===== config.mk =====
export PLATFORM = asap7
export DESIGN_NAME = multictx_cswitch_ctrl
export DESIGN_NICKNAME = d
export VERILOG_FILES = /design/src/rtl/multictx_cswitch_ctrl.sv
export SDC_FILE = /design/constraint.sdc
export NUM_CORES = 1
export LEC_CHECK = 0
export ABC_AREA = 1
export BUFFER_PORTS_ARGS = -buffer_cell BUFx2_ASAP7_75t_R
export CAP_MARGIN = 15
export CORE_MARGIN = 1.5
export CORE_UTILIZATION = 25
export CORNER = BC
export DETAILED_ROUTE_END_ITERATION = 16
export GPL_TIMING_DRIVEN = 0
export PLACE_DENSITY_LB_ADDON = 0.3
export SETUP_SLACK_MARGIN = 2.0
export SLEW_MARGIN = 20
export SYNTH_ARGS = -nofsm -noshare
export SYNTH_HDL_FRONTEND = slang
export SYNTH_SLANG_ARGS = --single-unit

===== constraint.sdc =====
# times in ps, capacitances in fF
create_clock -name i_clk -period 255 [get_ports i_clk]
set_input_delay 0 -clock i_clk [delete_from_list [all_inputs] [get_ports i_clk]]
set_output_delay 0 -clock i_clk [all_outputs]
set_load 5 [all_outputs]

===== src/rtl/multictx_cswitch_ctrl.sv =====
// multictx_cswitch_ctrl
//   Context-switch controller for a systolic array. Counts input pops per
//   context, raises a context-done pulse at the end of each context, queues
//   context-switch requests (automatic on context done, or forced manually),
//   and runs a propagation sequence that walks a one-hot cswitch strobe
//   across the array columns before signalling that propagation has finished.
//
// Ports
//   i_clk            clock
//   i_rstn           asynchronous active-low reset
//   i_incntlim       pops per context minus one
//   i_clear          synchronous clear, overrides every other event
//   i_pipeline_en    global pipeline advance enable
//   i_wei_pop_en     weight stream pop enable
//   i_act_pop_en     activation stream pop enable
//   i_cswitch_en     propagation advance enable
//   i_cswitch_force  manual switch request (sampled every cycle)
//   i_mode           0 = request on context done, 1 = manual only
//   o_cdone          one-cycle pulse after the last pop of a context
//   o_cswitch_done   combinational pulse on the final advancing propagation cycle
//   o_cswitch_arr    per-column cswitch strobe, at most one bit high per cycle
//   o_pend_cnt       number of queued switch requests
//   o_ctx_cnt        completed propagations, wraps modulo 2^CTX_W
//   o_overflow       sticky: a request arrived while the queue was full
//
// FSM states
//   state  | meaning
//   IDLE   | no propagation running, waiting for a queued request and adv
//   PROP   | propagation running, cscnt counts advancing cycles 0..PROP_LEN-1

module multictx_cswitch_ctrl #(
  parameter int X           = 3,
  parameter int Y           = 3,
  parameter int IDX_W       = 11,
  parameter int PE_LAT      = 5,
  parameter int EXTRA_CSREG = 0,
  parameter int PEND_W      = 2,
  parameter int CTX_W       = 4
) (
  input  logic             i_clk,
  input  logic             i_rstn,
  input  logic [IDX_W-1:0] i_incntlim,
  input  logic             i_clear,
  input  logic             i_pipeline_en,
  input  logic             i_wei_pop_en,
  input  logic             i_act_pop_en,
  input  logic             i_cswitch_en,
  input  logic             i_cswitch_force,
  input  logic             i_mode,
  output logic             o_cdone,
  output logic             o_cswitch_done,
  output logic [0:X-1]     o_cswitch_arr,
  output logic [PEND_W-1:0] o_pend_cnt,
  output logic [CTX_W-1:0] o_ctx_cnt,
  output logic             o_overflow
);

  localparam int PROP_LEN = PE_LAT + X + Y - 1;
  localparam int CS_W     = (PROP_LEN > 1) ? $clog2(PROP_LEN) : 1;
  // Downstream register stages are compensated by firing column strobes earlier.
  localparam int ARR_BASE = PE_LAT - EXTRA_CSREG;
  localparam logic [PEND_W-1:0] PEND_MAX = '1;

  typedef enum logic {
    S_IDLE = 1'b0,
    S_PROP = 1'b1
  } state_t;

  state_t            state_q, state_d;
  logic [CS_W-1:0]   cscnt_q, cscnt_d;
  logic [IDX_W-1:0]  incnt_q;
  logic              cdone_q;
  logic [PEND_W-1:0] pend_q;
  logic              ovf_q;
  logic [CTX_W-1:0]  ctx_q;
  logic [0:X-1]      arr_q, arr_d;

  logic pop, adv, at_lim, cdone_evt, req, have_work, cs_last;
  logic start, done;

  assign pop       = i_pipeline_en & i_wei_pop_en & i_act_pop_en;
  assign adv       = i_pipeline_en & i_cswitch_en;
  assign at_lim    = (incnt_q == i_incntlim);
  assign cdone_evt = pop & at_lim;
  // Force and auto request in the same cycle collapse into a single request.
  assign req       = (cdone_evt & ~i_mode) | i_cswitch_force;
  assign have_work = (pend_q != '0) | req;
  assign cs_last   = (cscnt_q == CS_W'(PROP_LEN - 1));

  always_ff @(posedge i_clk or negedge i_rstn) begin
    if (!i_rstn) begin
      state_q <= S_IDLE;
      cscnt_q <= '0;
    end else begin
      state_q <= state_d;
      cscnt_q <= cscnt_d;
    end
  end

  always_comb begin
    state_d = state_q;
    cscnt_d = cscnt_q;
    start   = 1'b0;
    done    = 1'b0;
    case (state_q)
      S_IDLE: begin
        if (adv && have_work) begin
          state_d = S_PROP;
          cscnt_d = '0;
          start   = 1'b1;
        end
      end
      S_PROP: begin
        if (adv) begin
          if (cs_last) begin
            done    = 1'b1;
            cscnt_d = '0;
            // Chain straight into the next propagation when work is queued.
            if (have_work) begin
              start = 1'b1;
            end else begin
              state_d = S_IDLE;
            end
          end else begin
            cscnt_d = cscnt_q + CS_W'(1);
          end
        end
      end
      default: begin
        state_d = S_IDLE;
        cscnt_d = '0;
      end
    endcase
    // Clear aborts everything, including a propagation about to finish.
    if (i_clear) begin
      state_d = S_IDLE;
      cscnt_d = '0;
      start   = 1'b0;
      done    = 1'b0;
    end
  end

  always_comb begin
    arr_d = '0;
    for (int i = 0; i < X; i++) begin
      arr_d[i] = (state_q == S_PROP) && adv && (cscnt_q == CS_W'(ARR_BASE + i));
    end
  end

  always_ff @(posedge i_clk or negedge i_rstn) begin
    if (!i_rstn) begin
      incnt_q <= '0;
      cdone_q <= 1'b0;
      pend_q  <= '0;
      ovf_q   <= 1'b0;
      ctx_q   <= '0;
      arr_q   <= '0;
    end else if (i_clear) begin
      incnt_q <= '0;
      cdone_q <= 1'b0;
      pend_q  <= '0;
      ovf_q   <= 1'b0;
      ctx_q   <= '0;
      arr_q   <= '0;
    end else begin
      if (pop) begin
        incnt_q <= at_lim ? '0 : incnt_q + IDX_W'(1);
      end
      cdone_q <= cdone_evt;
      // start always implies have_work, so decrementing from zero cannot occur
      // without a matching incoming request.
      case ({req, start})
        2'b10: begin
          if (pend_q == PEND_MAX) begin
            ovf_q <= 1'b1;
          end else begin
            pend_q <= pend_q + PEND_W'(1);
          end
        end
        2'b01:   pend_q <= pend_q - PEND_W'(1);
        default: pend_q <= pend_q;
      endcase
      if (done) begin
        ctx_q <= ctx_q + CTX_W'(1);
      end
      arr_q <= arr_d;
    end
  end

  assign o_cdone        = cdone_q;
  assign o_cswitch_done = done;
  assign o_cswitch_arr  = arr_q;
  assign o_pend_cnt     = pend_q;
  assign o_ctx_cnt      = ctx_q;
  assign o_overflow     = ovf_q;

endmodule

==> results of run 1 <==
==> cells by family (layout without fill, tap and decap cells) <==
kind of cell           count (synthesis)  after routing  share of synthesized area
other                                  1             27                    0.00158
flip-flops                            27             27                      0.369
AO/OA/AOI/OAI                         39             39                      0.154
buffers and inverters                 48             92                     0.0831
XOR/XNOR                              17             17                     0.0994
AND/OR/NAND/NOR                       79             79                      0.292
==> flip-flops by register name, indices dropped and copies added, names as in the netlist <==
name           flops
o_cdone            1
state_q            1
o_cswitch_arr      3
o_ctx_cnt          4
cscnt_q            4
o_pend_cnt         2
incnt_q           11
o_overflow         1
==> report_power, final <==
part / internal, mW / leakage, nW / switching, mW
Clock: 0.0212 / 0.174 / 0.0488
Combinational: 0.0489 / 13.7 / 0.0701
Sequential: 0.108 / 2.74 / 0.0117
Total: 0.178 / 16.7 / 0.131
==> worst reg2reg max path, delay by kind of cell, from the launching register on <==
family | cells | stage delay [ps]
flops | 1 | 61
simple gates | 5 | 73
compound gates | 3 | 66
xor+xnor | 1 | 30
==> Yosys cell counts (all sizes together) <==
cell       number
INV            46
DFFASRHQN      27
NOR2           22
NAND2          21
AND3           19
AO21           12
XOR2           12
OA21           11
AND2            7
AOI21           7
NAND3           5
OAI21           5
XNOR2           5
AND4            2
AOI221          2
BUF             2
AND5            1
AOI22           1
NOR3            1
OAI22           1
OR3             1
TIEHI           1
==> per-stage QoR <==
stage / std cells / power, mW / hold slack, ps / util / setup slack (ps)
2_1_floorplan: 237 / 0.217 / -16.9 / - / 31.0
3_3_place_gp: 343 / 0.239 / 10.5 / 0.309 / 19.9
3_5_place_dp: 343 / 0.239 / 10.7 / 0.309 / 19.0
4_1_cts: 357 / 0.314 / 0.409 / 0.319 / 11.9
5_1_grt: 357 / 0.324 / 0.250 / 0.319 / 4.47
6_report: 357 / 0.309 / 2.35 / 0.319 / 13.1
==> final cells by class <==
cell class                      instances  area share
Sequential cell                        27       0.299
Inverter                               46      0.0604
Timing Repair Buffer                   40      0.0851
Tap cell                               76      0.0647
Tie cell                               27      0.0345
Clock buffer                            4     0.00851
Multi-Input combinational cell        135       0.442
Buffer                                  2     0.00681
==> path summary, 6_finish.rpt <==
check	startpoint	endpoint	slack, ps	depth (start not counted)
min in group asynchronous	i_rstn	incnt_q[9]	4	4
min	i_mode	o_pend_cnt[0]	2	5
max reg2reg	incnt_q[5]	cscnt_q[0]	13	9
max in group asynchronous	i_rstn	state_q	228	4
min reg2reg	cscnt_q[2]	cscnt_q[2]	41	1
max	incnt_q[5]	cscnt_q[0]	13	9
==> what timing repair did <==
action                    CTS  global route
setup buffers               0             0
hold buffers               10             0
hold endpoints to repair   42             0
==> routing by layer <==
layer	GRT usage	wire length, µm
M2	0.0847	227
M3	0.0675	243
M4	0.00853	27
M5	0.0155	23
M6	0	0
M7	0	0
==> results.sh, run 1 <==
export IMPL_final_period_utilization=0.949
export IMPL_n_antenna_cell=0
export IMPL_first_pass_iters=4
export IMPL_cp_start_kind="register"
export IMPL_layout_drive_gt1_share=0.345
export IMPL_yosysWarnings=1
export IMPL_overflow=0
export IMPL_drc=0
export IMPL_fillers=542
export IMPL_crit_slowest_cell="DFFASRHQNx1"
export IMPL_grtUsageTotal=0.0360
export IMPL_post_cts_resized=0
export IMPL_maxCapViolCount=0
export IMPL_dpl_cell_area_um2=33.3
export IMPL_fmax_ghz=4.13
export IMPL_worst_pin_slew_ps=89.9
export IMPL_leakagePower_nw=16.7
export IMPL_fp_coreArea_um2=107
export IMPL_finalCriticalPeriod_ps=242
export IMPL_final_cell_mix="BUFx2 (44), INVx1 (43), DFFASRHQNx1 (27), TIEHIx1 (27), NOR2x1 (18)"
export IMPL_vias_per_cell=5.26
export IMPL_setup_viol=0
export IMPL_routed_wl_um=521
export IMPL_critPathBufInv=0
export IMPL_cp_required_ps=281
export IMPL_hold_class="input port to register"
export IMPL_synth_avg_cell_area_um2=0.131
export IMPL_slew_violations=0
export IMPL_cellPowerDensity_mw_per_mm2=9010
export IMPL_maxSlewHeadroom=0.719
export IMPL_cts_buffers=3
export IMPL_critPathKind="register to register"
export IMPL_drt_iter0_markers=38
export IMPL_grt_max_degree=28
export IMPL_yosysTopAreaCell="DFFASRHQNx1"
export IMPL_status="completed"
export IMPL_die_x_um=13.5
export IMPL_gp_congestion=0.523
export IMPL_portBuffers=30
export IMPL_crit_family="simple AND/OR/NAND/NOR gates"
export IMPL_multiInputGateArea_um2=15.1
export IMPL_clockBufferDepth=2
export IMPL_finalInstanceArea_um2=34.3
export IMPL_first_global_vias=1803
export IMPL_fin_skew_ps=3.52
export IMPL_grt_pass1_wl_um=844
export IMPL_yosys_top_cells_area="DFFASRHQNx1 (37%), XOR2x2 (6.9%), INVx1 (6.8%)"
export IMPL_cts_clk_slew_worst_paths_ps=34
export IMPL_path_cells="XOR2x2 > NAND2x1 > NOR2x1 > NAND3x1 > OAI21x1 > OAI21x1 > NAND2x2 > NAND2x2 > OA21x2"
export IMPL_fp_row_count=38
export IMPL_initial_core_util=0.258
export IMPL_syn_inst=211
export IMPL_ir_worst_vdd_v=0.00263
export IMPL_final_nets=302
export IMPL_critPathMaxStageDelay_ps=61
export IMPL_cts_root_buf="BUFx2"
export IMPL_clock_latency_ps=38
export IMPL_synth_seq_area_share=0.369
export IMPL_synth_ff_latch_count=27
export IMPL_rsz0062_at_grt="no"
export IMPL_path_max_fanout=6
export IMPL_yosysTopAreaCellShare=0.369
export IMPL_netlist_area_um2=27.7
export IMPL_arrival_ps=268
export IMPL_dpl_hpwl_um=423
export IMPL_clock_sinks=27
export IMPL_postRouteAntennaNets=0
export IMPL_synth_cell_types=30
export IMPL_cts_tree="built"
export IMPL_hold_viol_final=0
export IMPL_area_delta_synth_final_pct=23.7
export IMPL_wire_per_inst_um=1.46
export IMPL_layout_commonest_cell="BUFx2"
export IMPL_setup_tns_ps=0
export IMPL_vias=1878
export IMPL_cts_max_level=1
export IMPL_endpoint_kind="register"
export IMPL_die_area_um2=183
export IMPL_ios=32
export IMPL_die_h_um=13.5
export IMPL_seq_area_um2=10.2
(Power assumes the default switching activity.)
==> run 2, diff against run 1 <==
- MAX_ROUTING_LAYER: not set -> M5
==> run 2 against run 1 <==
  * Critical path depth stayed put
  * Cell area stayed put
  * Routed wire length is 0.19% higher
  * Clock skew hardly changed
  * Clock power hardly changed
  * Largest power group unchanged
==> results.sh, run 2 (synthesis results as in run 1) <==
export IMPL_total_power_mw=0.309
export IMPL_drc=0
export IMPL_cellPowerDensity_mw_per_mm2=9010
export IMPL_endpoint_kind="register"
export IMPL_fmax_ghz=4.14
export IMPL_layout_drive_gt1_share=0.345
export IMPL_fp_coreArea_um2=107
export IMPL_p_sw_mw=0.131
export IMPL_vias_per_cell=5.25
export IMPL_hold_depth=4
export IMPL_gp_congestion=0.552
export IMPL_fillers=542
export IMPL_final_nets=302
export IMPL_clockBufferDepth=2
export IMPL_fp_row_count=38
export IMPL_drt_iter0_markers=38
export IMPL_die_x_um=13.5
export IMPL_area_delta_synth_final_pct=23.7
export IMPL_multiInputGateArea_um2=15.1
export IMPL_path_max_fanout=6
export IMPL_hold_viol_final=0
export IMPL_seq_area_um2=10.2
export IMPL_cts_root_buf="BUFx2"
export IMPL_comb_power_share=0.385
export IMPL_rsz0062_at_grt="no"
export IMPL_status="completed"
export IMPL_clock_sinks=27
export IMPL_die_h_um=13.5
export IMPL_cp_start_kind="register"
export IMPL_min_from="i_incntlim[5]"
export IMPL_postRouteAntennaNets=0
export IMPL_arrival_ps=268
export IMPL_cts_tree="built"
export IMPL_slew_violations=0
export IMPL_ff2ff_path_depth=9
export IMPL_cts_max_level=1
export IMPL_hold_class="input port to register"
export IMPL_first_global_vias=1810
export IMPL_overflow=0
export IMPL_n_antenna_cell=0
export IMPL_maxSlewHeadroom=0.719
export IMPL_dpl_hpwl_um=423
export IMPL_cp_required_ps=281
export IMPL_critPathKind="register to register"
export IMPL_setup_viol=0
export IMPL_p_int_mw=0.178
export IMPL_vias=1874
export IMPL_largest_reg_flops=11
export IMPL_initial_core_util=0.258
export IMPL_final_period_utilization=0.948
export IMPL_rrSetupSlack_ps=13
export IMPL_maxCapViolCount=0
export IMPL_portBuffers=30
export IMPL_leakagePower_nw=16.7
export IMPL_grt_max_degree=28
export IMPL_clkPwrFrac=0.227
export IMPL_cts_setup_buffers=0
export IMPL_swShare=0.423
export IMPL_grt_pass1_wl_um=843
export IMPL_top_register="incnt_q"
export IMPL_r2r_start="incnt_q[5]"
export IMPL_die_area_um2=183
export IMPL_worst_pin_slew_ps=89.8
export IMPL_worstHoldEndpoint="o_cdone"
export IMPL_wire_per_inst_um=1.46
export IMPL_post_cts_resized=0
export IMPL_clock_latency_ps=38
export IMPL_pwr_share_seq=0.388
export IMPL_ios=32
export IMPL_ir_worst_vdd_v=0.00263
export IMPL_r2r_end="cscnt_q[0]"
export IMPL_final_cell_mix="BUFx2 (44), INVx1 (43), DFFASRHQNx1 (27), TIEHIx1 (27), NOR2x1 (18)"
export IMPL_cts_clk_slew_worst_paths_ps=34
export IMPL_setup_tns_ps=0
export IMPL_grtUsageTotal=0.0469
export IMPL_fin_skew_ps=3.53
export IMPL_finalCriticalPeriod_ps=242
export IMPL_routed_wl_um=522
export IMPL_cts_buffers=3
export IMPL_first_pass_iters=4
export IMPL_layout_commonest_cell="BUFx2"
[run 2: cell counts in the layout (fill, tap and decap cells not counted)]
Identical to the previous run, type by type.
[run 2: repair_timing]
item / CTS / global route
endpoints found under the hold margin: 42 / 0
endpoints found under the setup margin: 0 / 0
hold buffers: 10 / 0
[run 2: critical path: stages, from the launching register on]
cell	delay, ps
DFFASRHQNx1	61
XOR2x2	29
NAND2x1	9
NOR2x1	11
NAND3x1	16
OAI21x1	18
OAI21x1	30
NAND2x2	21
NAND2x2	13
OA21x2	17
[run 2: worst max path at each step]
stage          startpoint            end  slack [ps]  cells after the start
2_1_floorplan  incnt_q[5]  o_pend_cnt[1]          31                     10
3_3_place_gp   incnt_q[5]     cscnt_q[0]          20                      9
3_5_place_dp   incnt_q[5]     cscnt_q[0]          19                      9
4_1_cts        incnt_q[5]  o_pend_cnt[0]          12                     10
5_1_grt        incnt_q[5]  o_pend_cnt[0]           4                     10
6_report       incnt_q[5]     cscnt_q[0]          13                      9
[run 2: stage by stage]
stage                     instances  hold slack (ps)  area, µm²  worst slack, ps   util
after floorplan                 237            -16.9       28.9             31.0      -
after global placement          343             10.5       33.3             19.9  0.309
after detailed placement        343             10.7       33.3             18.9  0.309
after CTS                       357            0.399       34.3             11.8  0.319
after global routing            357            0.262       34.3             4.47  0.319
final                           357             2.27       34.3             13.4  0.319
[run 2: final cells by class]
| class | instances | share of cell area |
|---|---|---|
| buffer | 2 | 0.00681 |
| clock buffer | 4 | 0.00851 |
| tie | 27 | 0.0345 |
| multi-input combinational | 135 | 0.442 |
| tap | 76 | 0.0647 |
| inverter | 46 | 0.0604 |
| sequential | 27 | 0.299 |
| timing repair buffer | 40 | 0.0851 |
[run 2: power groups by stage]
stage	Combinational [mW]	Clock [mW]	Sequential (mW)
floorplan	0.0948	0	0.122
global placement	0.116	0	0.123
detailed placement	0.116	0	0.123
CTS	0.120	0.0743	0.120
global route	0.126	0.0773	0.121
finish	0.119	0.0700	0.120
[run 2: layer usage]
metal  vias to the layer above  share of wire  GRT usage  routed length (µm)
M5                           0          0.044     0.0155                  23
M7                           -              0          -                   0
M4                          20          0.052    0.00896                  27
M2                        1019           0.43     0.0843                 227
M1                         770              -          -                   -
M6                           0              0          -                   0
M3                          65           0.47     0.0675                 244
==> run 3, diff against run 2 <==
- ABC_AREA: 1 -> not set
==> run 3 against run 2 <==
  * Cell area shrank 9.3%
  * Clock power grew 31%
  * Synthesized cell count shrank 21%
  * Sequential share of layout area grew 3.1 points
  * Worst setup slack gained 21 ps
  * Largest power group unchanged
  * Clock skew grew 2.7 ps
  * Highest routed layer unchanged
  * Flip-flop and latch count is the same
  * Combinational power shrank 47%
  * Critical endpoint is now o_pend_cnt[0]
  * Critical path type unchanged
  * Area after synthesis shrank 12%
  * Worst hold slack gained 0.58 ps
==> results.sh, run 3 <==
export IMPL_status="completed"
export IMPL_rrSetupSlack_ps=34
export IMPL_yosysTopAreaCellShare=0.422
export IMPL_final_nets=261
export IMPL_fp_row_count=36
export IMPL_grt_pass1_wl_um=782
export IMPL_gp_congestion=0.526
export IMPL_hold_viol_final=0
export IMPL_r2r_start="incnt_q[9]"
export IMPL_first_pass_iters=2
export IMPL_maxSlewHeadroom=0.722
export IMPL_yosysTopAreaCell="DFFASRHQNx1"
export IMPL_hold_class="input port to asynchronous set/reset pin"
export IMPL_n_antenna_cell=0
export IMPL_clock_latency_ps=40
export IMPL_cts_setup_buffers=0
export IMPL_ff2ff_path_depth=6
export IMPL_maxCapViolCount=0
export IMPL_cts_root_buf="BUFx2"
export IMPL_cts_buffers=3
export IMPL_overflow=0
export IMPL_synth_avg_cell_area_um2=0.145
export IMPL_path_max_fanout=8
export IMPL_final_period_utilization=0.866
export IMPL_fillers=462
export IMPL_cp_start_kind="register"
export IMPL_cts_max_level=1
export IMPL_ios=32
export IMPL_setup_viol=0
export IMPL_portBuffers=31
export IMPL_fp_coreArea_um2=95.5
export IMPL_cp_required_ps=280
export IMPL_endpoint_kind="register"
export IMPL_vias=1712
export IMPL_grt_max_degree=28
export IMPL_yosys_top_cells_area="DFFASRHQNx1 (42%), XNOR2x1 (8.6%), AND3x1 (5.0%)"
export IMPL_yosysWarnings=1
export IMPL_netlist_area_um2=24.3
export IMPL_worst_pin_slew_ps=89.0
export IMPL_synth_most_common_cell="DFFASRHQNx1"
export IMPL_rsz0062_at_grt="no"
export IMPL_area_delta_synth_final_pct=28.1
export IMPL_clock_sinks=27
export IMPL_synth_seq_area_share=0.422
export IMPL_synthFlopType="DFFASRHQNx1"
export IMPL_cts_tree="built"
export IMPL_drt_iter0_markers=57
export IMPL_crit_family="simple AND/OR/NAND/NOR gates"
export IMPL_critPathBufInv=0
export IMPL_first_global_vias=1614
export IMPL_post_cts_resized=0
export IMPL_wire_per_inst_um=1.54
export IMPL_fin_skew_ps=6.21
export IMPL_yosys_top_cells_count="DFFASRHQNx1 (27), INVx1 (21), AND3x1 (14), XNOR2x1 (12), AO21x1 (10)"
export IMPL_clockBufferDepth=2
export IMPL_die_h_um=12.9
export IMPL_layout_commonest_cell="BUFx2"
export IMPL_ir_worst_vdd_v=0.00272
export IMPL_syn_inst=167
export IMPL_synth_cell_types=30
export IMPL_synth_ff_latch_count=27
export IMPL_grtUsageTotal=0.0474
export IMPL_setup_tns_ps=0
export IMPL_path_depth=6
export IMPL_die_x_um=12.9
export IMPL_r2r_end="o_pend_cnt[0]"
export IMPL_cts_clk_slew_worst_paths_ps=37
export IMPL_slew_violations=0
export IMPL_dpl_hpwl_um=367
export IMPL_postCtsHoldBufs=12
export IMPL_crit_slowest_cell="DFFASRHQNx1"
export IMPL_largest_reg_flops=11
export IMPL_top_register="incnt_q"
export IMPL_routed_wl_um=481
export IMPL_arrival_ps=246
export IMPL_critPathMaxStageDelay_ps=62
export IMPL_path_cells="XNOR2x1 > OR5x1 > OA31x2 > NAND2x1 > AND3x1 > OA21x2"
export IMPL_die_area_um2=165
export IMPL_drc=0
export IMPL_vias_per_cell=5.49
export IMPL_final_cell_mix="BUFx2 (47), DFFASRHQNx1 (27), TIEHIx1 (27), INVx1 (21), AND3x1 (14)"
export IMPL_leakagePower_nw=15.0
export IMPL_fmax_ghz=4.53
export IMPL_finalCriticalPeriod_ps=221
export IMPL_synthArstFlopShare=1.00
export IMPL_postRouteAntennaNets=0
export IMPL_initial_core_util=0.254
export IMPL_total_power_mw=0.256
export IMPL_layout_drive_gt1_share=0.354
export IMPL_cellPowerDensity_mw_per_mm2=8250
export IMPL_critPathKind="register to register"
run 3: cell count changes after synthesis, moves of 4 or more:
cell     change
OR2x2        +5
NAND2x2      -7
OR5x1        +4
XOR2x2       -9
NAND2x1      -7
NOR2x1      -10
XNOR2x1     +10
NOR2x2       -4
NAND3x1      -5
OA21x2       -4
OR3x1        +9
INVx1       -22
run 3: final cells by class:
type                       count  area, µm²  share of cell area
sequential                    27       10.2               0.329
timing repair buffer          43       3.13               0.101
multi-input combinational    114       12.7               0.409
buffer                         3      0.306             0.00985
tie                           27       1.18              0.0380
tap                           72       2.10              0.0675
clock buffer                   4      0.452              0.0145
inverter                      22      0.977              0.0314
run 3: worst max path at each step:
stage,startpoint,end,slack (ps)
after floorplan,incnt_q[9],o_pend_cnt[0],52
after global placement,incnt_q[9],o_pend_cnt[0],43
after detailed placement,incnt_q[9],o_pend_cnt[0],43
after CTS,incnt_q[9],o_pend_cnt[0],34
after global routing,incnt_q[9],o_pend_cnt[0],28
final,incnt_q[9],o_pend_cnt[0],34
run 3: report_power, final:
part	total, mW	internal, mW	switching [mW]
combinational	0.0632	0.0278	0.0353
sequential	0.101	0.0948	0.00651
clock	0.0920	0.0429	0.0491
run 3: worst register-to-register path, stage delays in order, from the launching register on:
cell,delay (ps)
DFFASRHQNx1,62
XNOR2x1,24
OR5x1,36
OA31x2,29
NAND2x1,20
AND3x1,20
OA21x2,15
run 3: layer usage:
metal | vias up | global-route usage | routed length [µm]
M1 | 665 | - | -
M2 | 951 | 0.0914 | 217
M3 | 83 | 0.0652 | 214
M4 | 13 | 0.0144 | 36
M5 | 0 | 0.00742 | 13
M6 | 0 | - | 0
M7 | - | - | 0
run 3: stage by stage:
stage               worst slack (ps)  std cells  area (µm²)   util  hold slack [ps]
floorplan                       52.3        193        25.4      -            -16.9
global placement                42.9        296        29.8  0.312             17.7
detailed placement              42.9        296        29.8  0.312             17.6
CTS                             33.8        312        31.1  0.326             4.70
global route                    28.1        312        31.1  0.326             5.61
finish                          34.2        312        31.1  0.326             2.86
run 3: cell families after synthesis:
group                     after synthesis  synth area share
buffers and inverters                  25            0.0529
xor gates and xnor gates               15             0.106
DFF                                    27             0.422
other                                   1           0.00180
and+or+nand+nor                        67             0.274
AOI/OAI and AO/OA                      32             0.143
